<file path="src/rtl/rr_mux_arbiter.sv">
// Round-robin N-to-1 arbiter driving a shared data mux; grant/sel/out_valid registered, out_data and xfer combinational.
// Optional forced release after MAX_HOLD cycles is compiled in with `define RR_MUX_ARBITER_TIMEOUT_EN.
module rr_mux_arbiter #(
    parameter int N        = 4,
    parameter int WIDTH    = 8,
    parameter int MAX_HOLD = 16
) (
    input  logic                   clk,
    input  logic                   rst,
    input  logic [N-1:0]           req,
    input  logic [N*WIDTH-1:0]     in,
    input  logic                   out_ready,
    output logic [N-1:0]           grant,
    output logic [$clog2(N)-1:0]   sel,
    output logic                   out_valid,
    output logic [WIDTH-1:0]       out_data,
    output logic [N-1:0]           xfer
);
    localparam int SELW = $clog2(N);

    generate
        if (N < 2 || N > 16 || MAX_HOLD < 2 || MAX_HOLD > 255) begin : g_bad_param
            $error("rr_mux_arbiter: parameter out of legal range");
        end
    endgenerate

    typedef enum logic {IDLE, GRANT} state_t;

    state_t          state;
    logic [SELW-1:0] last;
    logic [SELW-1:0] winner;
    logic [SELW-1:0] idx;
    logic [N-1:0]    win_onehot;
    logic            found;
    logic            force_release;

    // First requester above the previous winner, wrapping, so the last winner ranks lowest.
    always_comb begin
        found  = 1'b0;
        winner = last;
        idx    = '0;
        for (int k = 1; k <= N; k++) begin
            idx = SELW'((int'(last) + k) % N);
            if (!found && req[idx]) begin
                found  = 1'b1;
                winner = idx;
            end
        end
    end

    always_comb begin
        win_onehot = '0;
        for (int i = 0; i < N; i++) begin
            if (winner == SELW'(i)) win_onehot[i] = 1'b1;
        end
    end

`ifdef RR_MUX_ARBITER_TIMEOUT_EN
    logic [7:0] hold_cnt;
    assign force_release = (hold_cnt == 8'(MAX_HOLD - 1)) && |(req & ~grant);
`else
    assign force_release = 1'b0;
`endif

    always_ff @(posedge clk) begin
        if (rst) begin
            state     <= IDLE;
            grant     <= '0;
            sel       <= '0;
            out_valid <= 1'b0;
            last      <= SELW'(N - 1);
`ifdef RR_MUX_ARBITER_TIMEOUT_EN
            hold_cnt  <= '0;
`endif
        end else begin
            case (state)
                IDLE: begin
                    if (|req) begin
                        state     <= GRANT;
                        grant     <= win_onehot;
                        sel       <= winner;
                        last      <= winner;
                        out_valid <= 1'b1;
`ifdef RR_MUX_ARBITER_TIMEOUT_EN
                        hold_cnt  <= '0;
`endif
                    end
                end
                GRANT: begin
                    // Release is independent of out_ready; the current beat still shows this cycle.
                    if (!req[sel] || force_release) begin
                        state     <= IDLE;
                        grant     <= '0;
                        out_valid <= 1'b0;
                    end
`ifdef RR_MUX_ARBITER_TIMEOUT_EN
                    else if (hold_cnt != 8'(MAX_HOLD - 1)) begin
                        hold_cnt <= hold_cnt + 8'd1;
                    end
`endif
                end
                default: begin
                    state     <= IDLE;
                    grant     <= '0;
                    out_valid <= 1'b0;
                end
            endcase
        end
    end

    // Unreachable select values fall through to zero.
    always_comb begin
        out_data = '0;
        for (int i = 0; i < N; i++) begin
            if (out_valid && sel == SELW'(i)) out_data = in[i*WIDTH +: WIDTH];
        end
    end

    assign xfer = grant & {N{out_valid & out_ready}};

endmodule

</file>
<file path="config.mk">
export PLATFORM = asap7
export DESIGN_NAME = rr_mux_arbiter
export DESIGN_NICKNAME = d
export VERILOG_FILES = /design/src/rtl/rr_mux_arbiter.sv
export SDC_FILE = /design/constraint.sdc
export NUM_CORES = 1
export LEC_CHECK = 0
export ABC_AREA = 1
export BUFFER_PORTS_ARGS = -buffer_cell BUFx2_ASAP7_75t_R
export CAP_MARGIN = 20
export CORE_AREA = 2.5 2.5 10.5 7.5
export CORNER = WC
export CTS_BUF_LIST = BUFx8_ASAP7_75t_R BUFx16f_ASAP7_75t_R
export CTS_CLUSTER_SIZE = 12
export DETAILED_ROUTE_END_ITERATION = 10
export DIE_AREA = 0 0 13 10
export PLACE_DENSITY = 0.76
export SLEW_MARGIN = 30
export SYNTH_ARGS = -nofsm -noshare
export SYNTH_HDL_FRONTEND = slang
export SYNTH_SLANG_ARGS = --single-unit
</file>
<file path="constraint.sdc">
# times in ps, capacitances in fF
create_clock -name clk -period 430 [get_ports clk]
set_clock_uncertainty 15 [all_clocks]
set_input_delay 64.5 -clock clk [delete_from_list [all_inputs] [get_ports clk]]
set_output_delay 64.5 -clock clk [all_outputs]
set_load 5 [all_outputs]
</file>
==> impl_results.rst, run 1 <==
.. list-table::
   :header-rows: 1

   * - Metric
     - Value
   * - Worst path top cell family by delay
     - compound AO/OA/AOI/OAI gates
   * - Number of remaining DRC errors
     - 0
   * - Total setup violations reported at the end of the flow
     - 16
   * - Data required time at the worst endpoint
     - 453 ps
   * - Yosys synthesis warning count
     - 1
   * - Share of post-route cells with drive strength above 1
     - between 50% and 60%
   * - Placeable core area
     - 36.4 µm²
   * - Fin util
     - 64.6%
   * - Total grt overflow
     - 0
   * - Number of unique standard cell types used by synthesis
     - 25
   * - Measured slew at the worst slew-check pin
     - 76.8 ps
   * - Internal power consumption
     - approximately 160 µW
   * - Max_slew headroom
     - roughly three quarters
   * - Final-report max-slew violation count
     - 0
   * - Total CTS buffers
     - 3
   * - Final worst path period share
     - 103%
   * - Adder and majority gate portion of the synthesized area
     - 0%
   * - Routed length per instance
     - 2.13 µm
   * - Count of placed standard cells in the final layout, fillers left out
     - 251
   * - Post-synthesis register bit count
     - 10
   * - Switch share
     - 47.8%
   * - Clock slew at the register clock pins of the worst setup and hold paths
     - 17 ps
   * - Multi-input gate area in the final layout
     - 11.6 µm²
   * - Place WS
     - -19.8 ps
   * - Total Neg Setup Slack
     - -107 ps
   * - Run status
     - complete, but fails checks
   * - Skew-Pair Late Insertion Delay
     - 60 ps
   * - Clock net sink count
     - 10
   * - Total area of sequential cells
     - 2.92 µm²
   * - Clock Path Buffers
     - 2
   * - Number of rows in the core area
     - 17
   * - Final wirelength
     - 534 µm
   * - Compound-cell area share of the yosys netlist
     - 31.4%
   * - Failing checks
     - negative setup slack
   * - Number of vias in the routed layout
     - 1,650
   * - First-pass GRT wire length
     - 782 µm
   * - Power density over the cells
     - around 13,000 nW/µm²
   * - Detailed Route Iter0 Violations
     - 55
   * - Number of nets in the layout
     - 257
   * - Syn nets
     - 175
   * - Critical path startpoint category
     - flop
   * - Count of buffering cells on the critical path with inverters included
     - 2
   * - Combinational family with the most area after synthesis
     - simple AND/OR/NAND/NOR gates
   * - Fmax
     - 2.26 GHz
   * - CP Cell Sequence
     - BUFx3 -> XOR2x1 -> OAI21x1 -> NAND2x2 -> NOR2x2 -> INVx4 -> OAI21x1 -> AOI21x1 -> NAND2x1 -> AOI21x1
   * - Remaining antenna violation count after routing
     - 0
   * - Number of primary I/O pins
     - 58
   * - Arrival time worst endpoint
     - between 400 and 500 ps
   * - Biggest cell delay along the critical path
     - 97 ps
   * - TritonCTS clock tree
     - built
   * - Worst vdd rail ir drop
     - approximately 3.6 mV
   * - Class of the most critical setup path
     - reg -> reg
   * - Die extent in x
     - 13 µm
   * - Max-cap check violation count
     - 0
   * - Peak fanout along the critical path
     - 3
   * - Detail Placement HPWL
     - 466 µm
   * - Initial DRT Pass Iterations
     - 4
   * - Die Outline Area
     - ~130 µm²
   * - Total count of hold-check failures in the final report
     - 0
   * - Most area-hungry cell type in the Yosys netlist
     - DFFHQNx1_ASAP7_75t_R
   * - Fraction of power consumed by the clock network
     - 10.9%
   * - Proportion of synthesized chip area in sequential cells
     - between 10% and 20%
   * - Setup repair after global routing missed its margin
     - true
   * - CTS Root Buffer Type
     - BUFx8_ASAP7_75t_R
   * - Syn Inst Count
     - about 140
   * - Path category of the worst min-delay check
     - in -> reg
   * - Kind of end point of the critical path
     - flop
   * - Final critical-path required period
     - 442 ps
   * - Largest net degree at the start of global routing
     - 9
   * - Die Height
     - 10 µm
   * - Share of power burned in registers
     - 13.5%
   * - H-tree levels
     - 1
   * - Post-layout worst setup margin
     - -12.4 ps
   * - Hold buffer count at cts
     - 0
   * - Simple-Gate Fraction of Synth Area
     - 38.5%
   * - Antenna cell count
     - 0
   * - Logic gate share of total power
     - 75.6%
   * - Area Overhead vs Synth
     - 49.7%
   * - PortBufs
     - 57
   * - FILL cells
     - between 150 and 200
   * - Effective utilization at floorplan
     - 43.2%
   * - Slowest CP cell
     - DFFHQNx1_ASAP7_75t_R
   * - Vias in the first global route
     - 1,570
   * - Global placer's final weighted congestion
     - 0.540
   * - Leakage Power
     - approximately 0.29 µW
   * - Syn_area_per_cell
     - 0.116 µm²
   * - Power, Total
     - roughly 300 µW
   * - Switching power total
     - 143 µW
   * - Area fraction of the dominant cell type after synthesis
     - 18.5%
   * - Area share of xor/xnor cells in the synthesized design
     - 2.22%
   * - All-layer global routing usage
     - 4.79%
   * - Synth top area cells
     - DFFHQNx1_ASAP7_75t_R (19%), NAND2x1_ASAP7_75t_R (11%), AOI21x1_ASAP7_75t_R (8.9%)
   * - Placed Cells
     - 241
   * - Summed instance area of the synthesized netlist
     - about 16 µm²
   * - Vias per cell
     - 6.57
[layout make-up]
type	count	area share, %
timing repair buffer	80	27.1
multi-input combinational	103	49.2
clock buffer	4	2.97
sequential	10	12.4
inverter	20	4.21
tap	34	4.21
[final timing paths]
check             cells after the start  endpoint  slack, ps      from
hold reg to reg                       3  grant[1]         96  grant[1]
setup / recovery                     10  grant[2]        -12   last[0]
hold / removal                        2  grant[3]         27       rst
setup reg to reg                     10  grant[2]        -12   last[0]
[per-stage QoR]
stage / instance area [µm²] / hold WS (ps)
floorplan: 15.7 / 84.7
global placement: 21.9 / 90.0
detailed placement: 21.9 / 90.6
CTS: 23.4 / 26.4
global route: 23.5 / 27.0
finish: 23.5 / 26.9
[state kept, by name (all words and copies together), names as in the netlist]
register and count:
out_valid 1, state 1, last 2, grant 4, sel 2
[cells by family (layout without fill, tap and decap cells)]
| group | Yosys count | count (layout) |
|---|---|---|
| AOI/OAI and AO/OA | 40 | 40 |
| xor gates and xnor gates | 2 | 2 |
| buffers and inverters | 23 | 104 |
| DFF | 10 | 10 |
| and+or+nand+nor | 61 | 61 |
[layer usage]
layer,vias to the layer above,global-route usage (%),routed length (µm)
M2,834,8.13,161
M3,128,8.77,225
M7,-,0,0
M5,0,3.90,75
M4,61,2.97,72
M6,0,0,0
M1,627,-,-
[power by group through the flow]
stage / Sequential, µW / Combinational (µW) / Clock (µW)
floorplan: 40.7 / 159 / 0
global placement: 40.9 / 203 / 0
detailed placement: 41.2 / 206 / 0
CTS: 40.1 / 220 / 32.9
global route: 40.5 / 234 / 33.8
finish: 40.2 / 226 / 32.6
[placed cells by master (no fill, tap or decap)]
master	instances
NAND2x1_ASAP7_75t_R	19
INVx1_ASAP7_75t_R	14
AOI21x1_ASAP7_75t_R	12
OAI22x1_ASAP7_75t_R	1
XOR2x1_ASAP7_75t_R	1
INVx2_ASAP7_75t_R	5
OA21x2_ASAP7_75t_R	3
AO221x1_ASAP7_75t_R	8
OR3x1_ASAP7_75t_R	5
XNOR2x1_ASAP7_75t_R	1
NOR2x2_ASAP7_75t_R	6
DFFHQNx1_ASAP7_75t_R	10
AND4x1_ASAP7_75t_R	2
NOR3x1_ASAP7_75t_R	3
INVx4_ASAP7_75t_R	1
AND2x4_ASAP7_75t_R	1
BUFx8_ASAP7_75t_R	4
AND3x1_ASAP7_75t_R	4
AND3x2_ASAP7_75t_R	4
BUFx6f_ASAP7_75t_R	5
BUFx2_ASAP7_75t_R	63
NOR2x1_ASAP7_75t_R	11
AO21x1_ASAP7_75t_R	2
AO22x1_ASAP7_75t_R	8
OAI21x1_ASAP7_75t_R	6
BUFx3_ASAP7_75t_R	12
NAND2x2_ASAP7_75t_R	4
AND2x2_ASAP7_75t_R	2
[cells in the mapped netlist]
library cell,count
OAI22x1_ASAP7_75t_R,1
AOI21x1_ASAP7_75t_R,12
INVx1_ASAP7_75t_R,14
DFFHQNx1_ASAP7_75t_R,10
NAND2x2_ASAP7_75t_R,4
NAND2x1_ASAP7_75t_R,19
AND3x1_ASAP7_75t_R,8
INVx2_ASAP7_75t_R,5
AND4x1_ASAP7_75t_R,2
AO22x1_ASAP7_75t_R,8
NOR3x1_ASAP7_75t_R,3
AND2x2_ASAP7_75t_R,3
BUFx2_ASAP7_75t_R,1
OAI21x1_ASAP7_75t_R,6
NOR2x2_ASAP7_75t_R,4
BUFx12f_ASAP7_75t_R,1
AO221x1_ASAP7_75t_R,8
XNOR2x1_ASAP7_75t_R,1
AO21x1_ASAP7_75t_R,2
INVx4_ASAP7_75t_R,1
NOR2x1_ASAP7_75t_R,13
BUFx6f_ASAP7_75t_R,1
XOR2x1_ASAP7_75t_R,1
OR3x1_ASAP7_75t_R,5
OA21x2_ASAP7_75t_R,3
[timing repair]
action / CTS / global route
setup buffers: 4 / 2
hold endpoints to repair: 0 / 0
pin swaps: 9 / 7
resized for setup: 16 / 0
setup endpoints to repair: 16 / 16
Power figures use the tool's default switching activity.
==> run 2: changes to the inputs <==
--- a/config.mk
+++ b/config.mk
@@ -8,13 +8,13 @@
 export ABC_AREA = 1
 export BUFFER_PORTS_ARGS = -buffer_cell BUFx2_ASAP7_75t_R
 export CAP_MARGIN = 20
-export CORE_AREA = 2.5 2.5 10.5 7.5
+export CORE_AREA = 2.5 2.5 10.6 7.6
 export CORNER = WC
 export CTS_BUF_LIST = BUFx8_ASAP7_75t_R BUFx16f_ASAP7_75t_R
 export CTS_CLUSTER_SIZE = 12
 export DETAILED_ROUTE_END_ITERATION = 10
-export DIE_AREA = 0 0 13 10
-export PLACE_DENSITY = 0.76
+export DIE_AREA = 0 0 13.1 10.1
+export PLACE_DENSITY = 0.74
 export SLEW_MARGIN = 30
 export SYNTH_ARGS = -nofsm -noshare
 export SYNTH_HDL_FRONTEND = slang
==> run 2 against run 1 <==
Effect of this change: the flow still finishes with violations (negative setup slack); non-clock buffer count grew 5; setup slack better by 7.8 ps; sequential cell count is the same; global-route usage decreased by 0.25 points; critical path depth stayed put; die area rose by 1.8%; register-to-register slack gained 8 ps; design area rose by 2.5%; count of clock-buffer cells in the layout is 1 lower; fmax rose by 1.8%; clock power down 21%.
==> impl_results.rst, run 2 (same netlist as run 1, synthesis figures left out) <==
.. list-table::
   :header-rows: 1

   * - Metric
     - Value
   * - Run status
     - complete, but fails checks
   * - Failing checks
     - negative setup slack
   * - Placed Cells
     - 247
   * - Internal power consumption
     - 154 µW
   * - Most used cells in the layout excluding fill and tap cells
     - BUFx2_ASAP7_75t_R (70), NAND2x1_ASAP7_75t_R (19), INVx1_ASAP7_75t_R (13)
   * - Setup repair after global routing missed its margin
     - true
   * - Fraction of power consumed by the clock network
     - slightly below 9%
   * - Class of the most critical setup path
     - reg -> reg
   * - Arrival time worst endpoint
     - 472 ps
   * - Max-cap check violation count
     - 0
   * - Share of power burned in registers
     - 13.5%
   * - PortBufs
     - 57
   * - Total Neg Setup Slack
     - -16.7 ps
   * - Area Overhead vs Synth
     - 53.4%
   * - Vias per cell
     - around 6.3
   * - Count of placed standard cells in the final layout, fillers left out
     - 257
   * - Total CTS buffers
     - 3
   * - Die Height
     - 10.1 µm
   * - Total setup violations reported at the end of the flow
     - 11
   * - Data required time at the worst endpoint
     - 467 ps
   * - Hold slack final
     - 26.6 ps
   * - Area after DPL
     - about 22 µm²
   * - Effective utilization at floorplan
     - between 40 and 50%
   * - Leakage Power
     - 0.302 µW
   * - Kind of end point of the critical path
     - flop
   * - Clock net sink count
     - 10
   * - Design area
     - 24.1 µm²
   * - Placeable core area
     - slightly below 40 µm²
   * - Die extent in x
     - 13.1 µm
   * - Most common library cell in the layout ignoring fill and taps
     - BUFx2_ASAP7_75t_R
   * - Measured slew at the worst slew-check pin
     - 101 ps
   * - Post-layout worst setup margin
     - -4.62 ps
   * - Routed length per instance
     - 1.95 µm
   * - Final-report max-slew violation count
     - 0
   * - Routed M2 length
     - 154 µm
   * - Peak fanout along the critical path
     - 4
   * - Wire length on M3
     - 204 µm
   * - Number of nets in the layout
     - 262
   * - Total count of hold-check failures in the final report
     - 0
   * - Number of rows in the core area
     - 18
   * - Logic gate share of total power
     - 77.8%
   * - Worst vdd rail ir drop
     - 3.02 mV
   * - First-pass GRT wire length
     - 739 µm
   * - Largest net degree at the start of global routing
     - 9
   * - Die Outline Area
     - between 100 and 150 µm²
   * - Vias in the first global route
     - 1,485
   * - M4 wire length
     - about 70 µm
   * - Remaining antenna violation count after routing
     - 0
   * - H-tree levels
     - 1
   * - Path category of the worst min-delay check
     - in -> reg
   * - Initial DRT Pass Iterations
     - 4
   * - Power density over the cells
     - 12,300 nW/µm²
   * - Detailed Route Iter0 Violations
     - 39
   * - Antenna cell count
     - 0
   * - Switching power total
     - 143 µW
   * - Number of remaining DRC errors
     - 0
   * - Skew-Pair Late Insertion Delay
     - just under 60 ps
   * - TritonCTS clock tree
     - built
   * - Share of post-route cells with drive strength above 1
     - around 55%
   * - All-layer global routing usage
     - ~4.5%
   * - Fmax
     - 2.30 GHz
   * - Clock Path Buffers
     - 2
   * - Global placer's final weighted congestion
     - 0.564
   * - Final worst path period share
     - 101%
   * - Final wirelength
     - roughly 500 µm
   * - Critical path startpoint category
     - flop
   * - Detail Placement HPWL
     - 443 µm
   * - Regs by FF count
     - grant: 4 flops, last: 2 flops, sel: 2 flops
   * - Flip-flop count of the largest register, all copies and words added
     - 4
   * - Reg with most FFs
     - grant
   * - Switch share
     - 48.2%
   * - Number of primary I/O pins
     - 58
   * - Uppermost routed layer
     - M5
   * - CTS Root Buffer Type
     - BUFx8_ASAP7_75t_R
   * - Number of vias in the routed layout
     - approximately 1,600
   * - Total grt overflow
     - 0
   * - Max_slew headroom
     - 68.4%
   * - Clock slew at the register clock pins of the worst setup and hold paths
     - 16 ps
   * - FILL cells
     - 216
   * - Final critical-path required period
     - 435 ps
-- run 2: metal layers --
metal  up-vias  global-route usage [%]
M1         636                       -
M2         787                    8.11
M6           0                       0
M7           -                       0
M3         133                    8.11
M5           0                    3.30
M4          60                    3.06
-- run 2: per-stage QoR --
stage	total power (µW)	utilization, %	setup WS [ps]
floorplan	200	-	-1.37
global placement	250	57.0	-2.57
detailed placement	252	57.0	-8.81
CTS	292	60.3	-1.93
global route	308	61.7	-18.3
finish	297	61.7	-4.62
-- run 2: final timing paths --
check	startpoint	endpoint	slack (ps)	cells past startpoint
hold / removal	rst	grant[3]	27	2
setup reg to reg	last[0]	grant[2]	-5	10
setup / recovery	last[0]	grant[2]	-5	10
hold reg to reg	grant[3]	grant[3]	93	3
-- run 2: what timing repair did --
action,4_1_cts,5_1_grt
cloned,0,0
endpoints found under the setup margin,11,16
pin swaps,10,10
setup buffers,5,2
hold buffers,0,0
resized for setup,10,17
-- run 2: critical path: stages (launching register included) --
cell and delay (ps):
DFFHQNx1_ASAP7_75t_R 94, BUFx3_ASAP7_75t_R 47, XOR2x1_ASAP7_75t_R 51, OAI21x1_ASAP7_75t_R 38
NAND2x2_ASAP7_75t_R 32, BUFx6f_ASAP7_75t_R 32, NOR3x1_ASAP7_75t_R 17, OAI21x1_ASAP7_75t_R 27
AOI21x1_ASAP7_75t_R 28, NAND2x1_ASAP7_75t_R 30, AOI21x1_ASAP7_75t_R 16
-- run 2: area by class of cell --
type	instances	area [µm²]	share of cell area (%)
clock buffers	3	0.525	2.18
well taps	36	1.05	4.35
flip-flops and latches	10	2.92	12.1
repair buffers	85	6.77	28.0
inverters	20	1.01	4.17
multi-input cells	103	11.9	49.2
-- run 2: power groups by stage --
stage	Sequential [µW]	Combinational [µW]	Clock [µW]
after CTS	40.0	226	26.1
after global placement	40.8	209	0
final	40.2	231	25.8
after detailed placement	40.9	211	0
after floorplan	40.7	159	0
after global routing	40.6	241	26.8
==> run 3: changes to the inputs <==
--- a/config.mk
+++ b/config.mk
@@ -7,14 +7,13 @@
 export LEC_CHECK = 0
 export ABC_AREA = 1
 export BUFFER_PORTS_ARGS = -buffer_cell BUFx2_ASAP7_75t_R
-export CAP_MARGIN = 20
-export CORE_AREA = 2.5 2.5 10.6 7.6
+export CORE_AREA = 2.5 2.5 8.8 9
 export CORNER = WC
 export CTS_BUF_LIST = BUFx8_ASAP7_75t_R BUFx16f_ASAP7_75t_R
 export CTS_CLUSTER_SIZE = 12
 export DETAILED_ROUTE_END_ITERATION = 10
-export DIE_AREA = 0 0 13.1 10.1
-export PLACE_DENSITY = 0.74
+export DIE_AREA = 0 0 11.3 11.5
+export PLACE_DENSITY_LB_ADDON = 0.08
 export SLEW_MARGIN = 30
 export SYNTH_ARGS = -nofsm -noshare
 export SYNTH_HDL_FRONTEND = slang
==> run 3 against run 2 <==
Effect of this change: the flow still finishes with violations (negative setup slack); design area rose by 1.2%; setup slack improved by 0.30 ps; register-to-register slack barely moved; fmax barely moved; cell count rose by 4.7%; global-route usage rose by 0.31 points; combinational power rose by 2%; critical path type unchanged; largest cell class unchanged.
==> impl_results.rst, run 3 (same netlist as run 1, synthesis figures left out) <==
.. list-table::
   :header-rows: 1

   * - Metric
     - Value
   * - Number of rows in the core area
     - 23
   * - Final critical-path required period
     - between 400 and 500 ps
   * - Most used cells in the layout excluding fill and tap cells
     - BUFx2_ASAP7_75t_R (68), NAND2x1_ASAP7_75t_R (19), INVx1_ASAP7_75t_R (14), BUFx3_ASAP7_75t_R (14), AOI21x1_ASAP7_75t_R (12)
   * - Initial DRT Pass Iterations
     - 2
   * - Power density over the cells
     - 12,600 nW/µm²
   * - Kind of end point of the critical path
     - flop
   * - FILL cells
     - between 200 and 250
   * - Die Outline Area
     - ~130 µm²
   * - Effective utilization at floorplan
     - 40.8%
   * - Failing checks
     - negative setup slack
   * - Run status
     - complete, but fails checks
   * - Path category of the worst min-delay check
     - in -> reg
   * - Total count of hold-check failures in the final report
     - 0
   * - Regs by FF count
     - grant: 4 flops, last: 2 flops, sel: 2 flops
   * - Area Overhead vs Synth
     - 55.2%
   * - Routed M2 length
     - about 170 µm
   * - Measured slew at the worst slew-check pin
     - 99.2 ps
   * - Peak fanout along the critical path
     - 4
   * - Largest net degree at the start of global routing
     - 9
   * - Flip-flop count of the largest register, all copies and words added
     - 4
   * - Final wirelength
     - 521 µm
   * - Multi-input gate area in the final layout
     - between 10 and 15 µm²
   * - Vias per cell
     - 5.91
   * - Hold slack final
     - 25.5 ps
   * - Total grt overflow
     - 0
   * - Clock net sink count
     - 10
   * - Wire length on M3
     - approximately 250 µm
   * - CTS Root Buffer Type
     - BUFx8_ASAP7_75t_R
   * - Die extent in x
     - 11.3 µm
   * - Number of vias in the routed layout
     - around 1,600
   * - Class of the most critical setup path
     - reg -> reg
   * - Fmax
     - 2.30 GHz
   * - Placeable core area
     - 38.6 µm²
   * - Antenna cell count
     - 0
   * - Number of nets in the layout
     - 263
   * - Vias in the first global route
     - 1,596
   * - Final worst path period share
     - 101%
   * - Setup repair after global routing missed its margin
     - true
   * - Routed length per instance
     - 1.94 µm
   * - All-layer global routing usage
     - 4.84%
   * - Final-report max-slew violation count
     - 0
   * - Most common library cell in the layout ignoring fill and taps
     - BUFx2_ASAP7_75t_R
   * - Number of remaining DRC errors
     - 0
   * - TritonCTS clock tree
     - built
   * - H-tree levels
     - 1
   * - Data required time at the worst endpoint
     - roughly 450 ps
   * - Share of post-route cells with drive strength above 1
     - a little over half
   * - Number of primary I/O pins
     - 58
   * - Total setup violations reported at the end of the flow
     - 5
   * - Remaining antenna violation count after routing
     - 0
   * - Leakage Power
     - 0.298 µW
   * - Clock slew at the register clock pins of the worst setup and hold paths
     - 17 ps
   * - PortBufs
     - between 50 and 60
   * - Total area of sequential cells
     - 2.92 µm²
   * - Critical path startpoint category
     - flop
   * - Total CTS buffers
     - 3
   * - Skew-Pair Late Insertion Delay
     - 60 ps
   * - Detail Placement HPWL
     - 439 µm
   * - Die Height
     - 11.5 µm
   * - Max_slew headroom
     - between 60 and 70%
   * - Power, Total
     - approximately 300 µW
   * - Total Neg Setup Slack
     - -17.8 ps
   * - M4 wire length
     - 48 µm
   * - Arrival time worst endpoint
     - 459 ps
   * - Reg with most FFs
     - grant
   * - Worst vdd rail ir drop
     - approximately 3.1 mV
   * - Max-cap check violation count
     - 0
   * - Post-layout worst setup margin
     - -4.32 ps
   * - Global placer's final weighted congestion
     - a little over 0.5
   * - Detailed Route Iter0 Violations
     - 28
   * - First-pass GRT wire length
     - 800 µm
   * - Clock Path Buffers
     - 2
   * - Hold buffer count at cts
     - 0
-- run 3: changes by cell type in the layout (fill, tap and decap cells not counted) --
cell	delta
AO22x1_ASAP7_75t_R	+6
AO22x2_ASAP7_75t_R	-6
BUFx3_ASAP7_75t_R	+5
AND3x2_ASAP7_75t_R	+2
AND3x4_ASAP7_75t_R	-2
BUFx2_ASAP7_75t_R	-2
BUFx6f_ASAP7_75t_R	-2
BUFx8_ASAP7_75t_R	+1
INVx1_ASAP7_75t_R	+1
INVx2_ASAP7_75t_R	-1
NOR3x1_ASAP7_75t_R	-1
NOR3x2_ASAP7_75t_R	+1
-- run 3: final timing paths --
check	depth (start not counted)	endpoint	from	slack, ps
max	9	last[1]	last[0]	-4
min	2	grant[1]	rst	25
max reg2reg	9	last[1]	last[0]	-4
min reg2reg	3	grant[0]	grant[0]	94
-- run 3: power breakdown --
| group | leakage, µW | internal (µW) | total [µW] | switching (µW) |
|---|---|---|---|---|
| registers | 0.0285 | 35.5 | 40.2 | 4.70 |
| clock network | 0.0132 | 24.5 | 32.8 | 8.27 |
| logic | 0.256 | 103 | 236 | 133 |
| total | 0.298 | 163 | 309 | 146 |
-- run 3: metal layers --
| metal | part of all wire (%) | track usage (%) |
|---|---|---|
| M2 | 33 | 8.79 |
| M3 | 48 | 9.95 |
| M7 | 0 | 0 |
| M5 | 9.8 | 2.64 |
| M6 | 0 | 0 |
| M4 | 9.2 | 2.20 |
-- run 3: critical path, stage by stage, from the launching register on --
cell,delay [ps]
DFFHQNx1_ASAP7_75t_R,96
BUFx3_ASAP7_75t_R,48
XNOR2x1_ASAP7_75t_R,43
NOR2x1_ASAP7_75t_R,35
NOR2x2_ASAP7_75t_R,31
BUFx6f_ASAP7_75t_R,32
AOI21x1_ASAP7_75t_R,19
OAI21x1_ASAP7_75t_R,21
AO21x1_ASAP7_75t_R,45
NAND2x1_ASAP7_75t_R,27
-- run 3: per-stage QoR --
step           setup slack, ps  cell area (µm²)  util (%)  cells
4_1_cts                  -3.02             24.1      62.6    266
2_1_floorplan            -1.37             15.7         -    136
3_3_place_gp             -6.52             22.1      57.4    252
5_1_grt                  -17.9             24.4      63.3    269
3_5_place_dp             -10.1             22.1      57.4    252
6_report                 -4.32             24.4      63.3    269
-- run 3: layout make-up --
class	instances	area share [%]
multi-input combinational	103	47.9
timing repair buffer	86	27.7
inverter	20	4.06
sequential	10	11.9
clock buffer	4	2.87
tap	46	5.49
-- run 3: what timing repair did --
item | in CTS | in global routing
pin swaps | 12 | 13
setup buffers | 11 | 3
cloned | 0 | 0
gates resized for setup | 18 | 1
setup endpoints to repair | 14 | 16
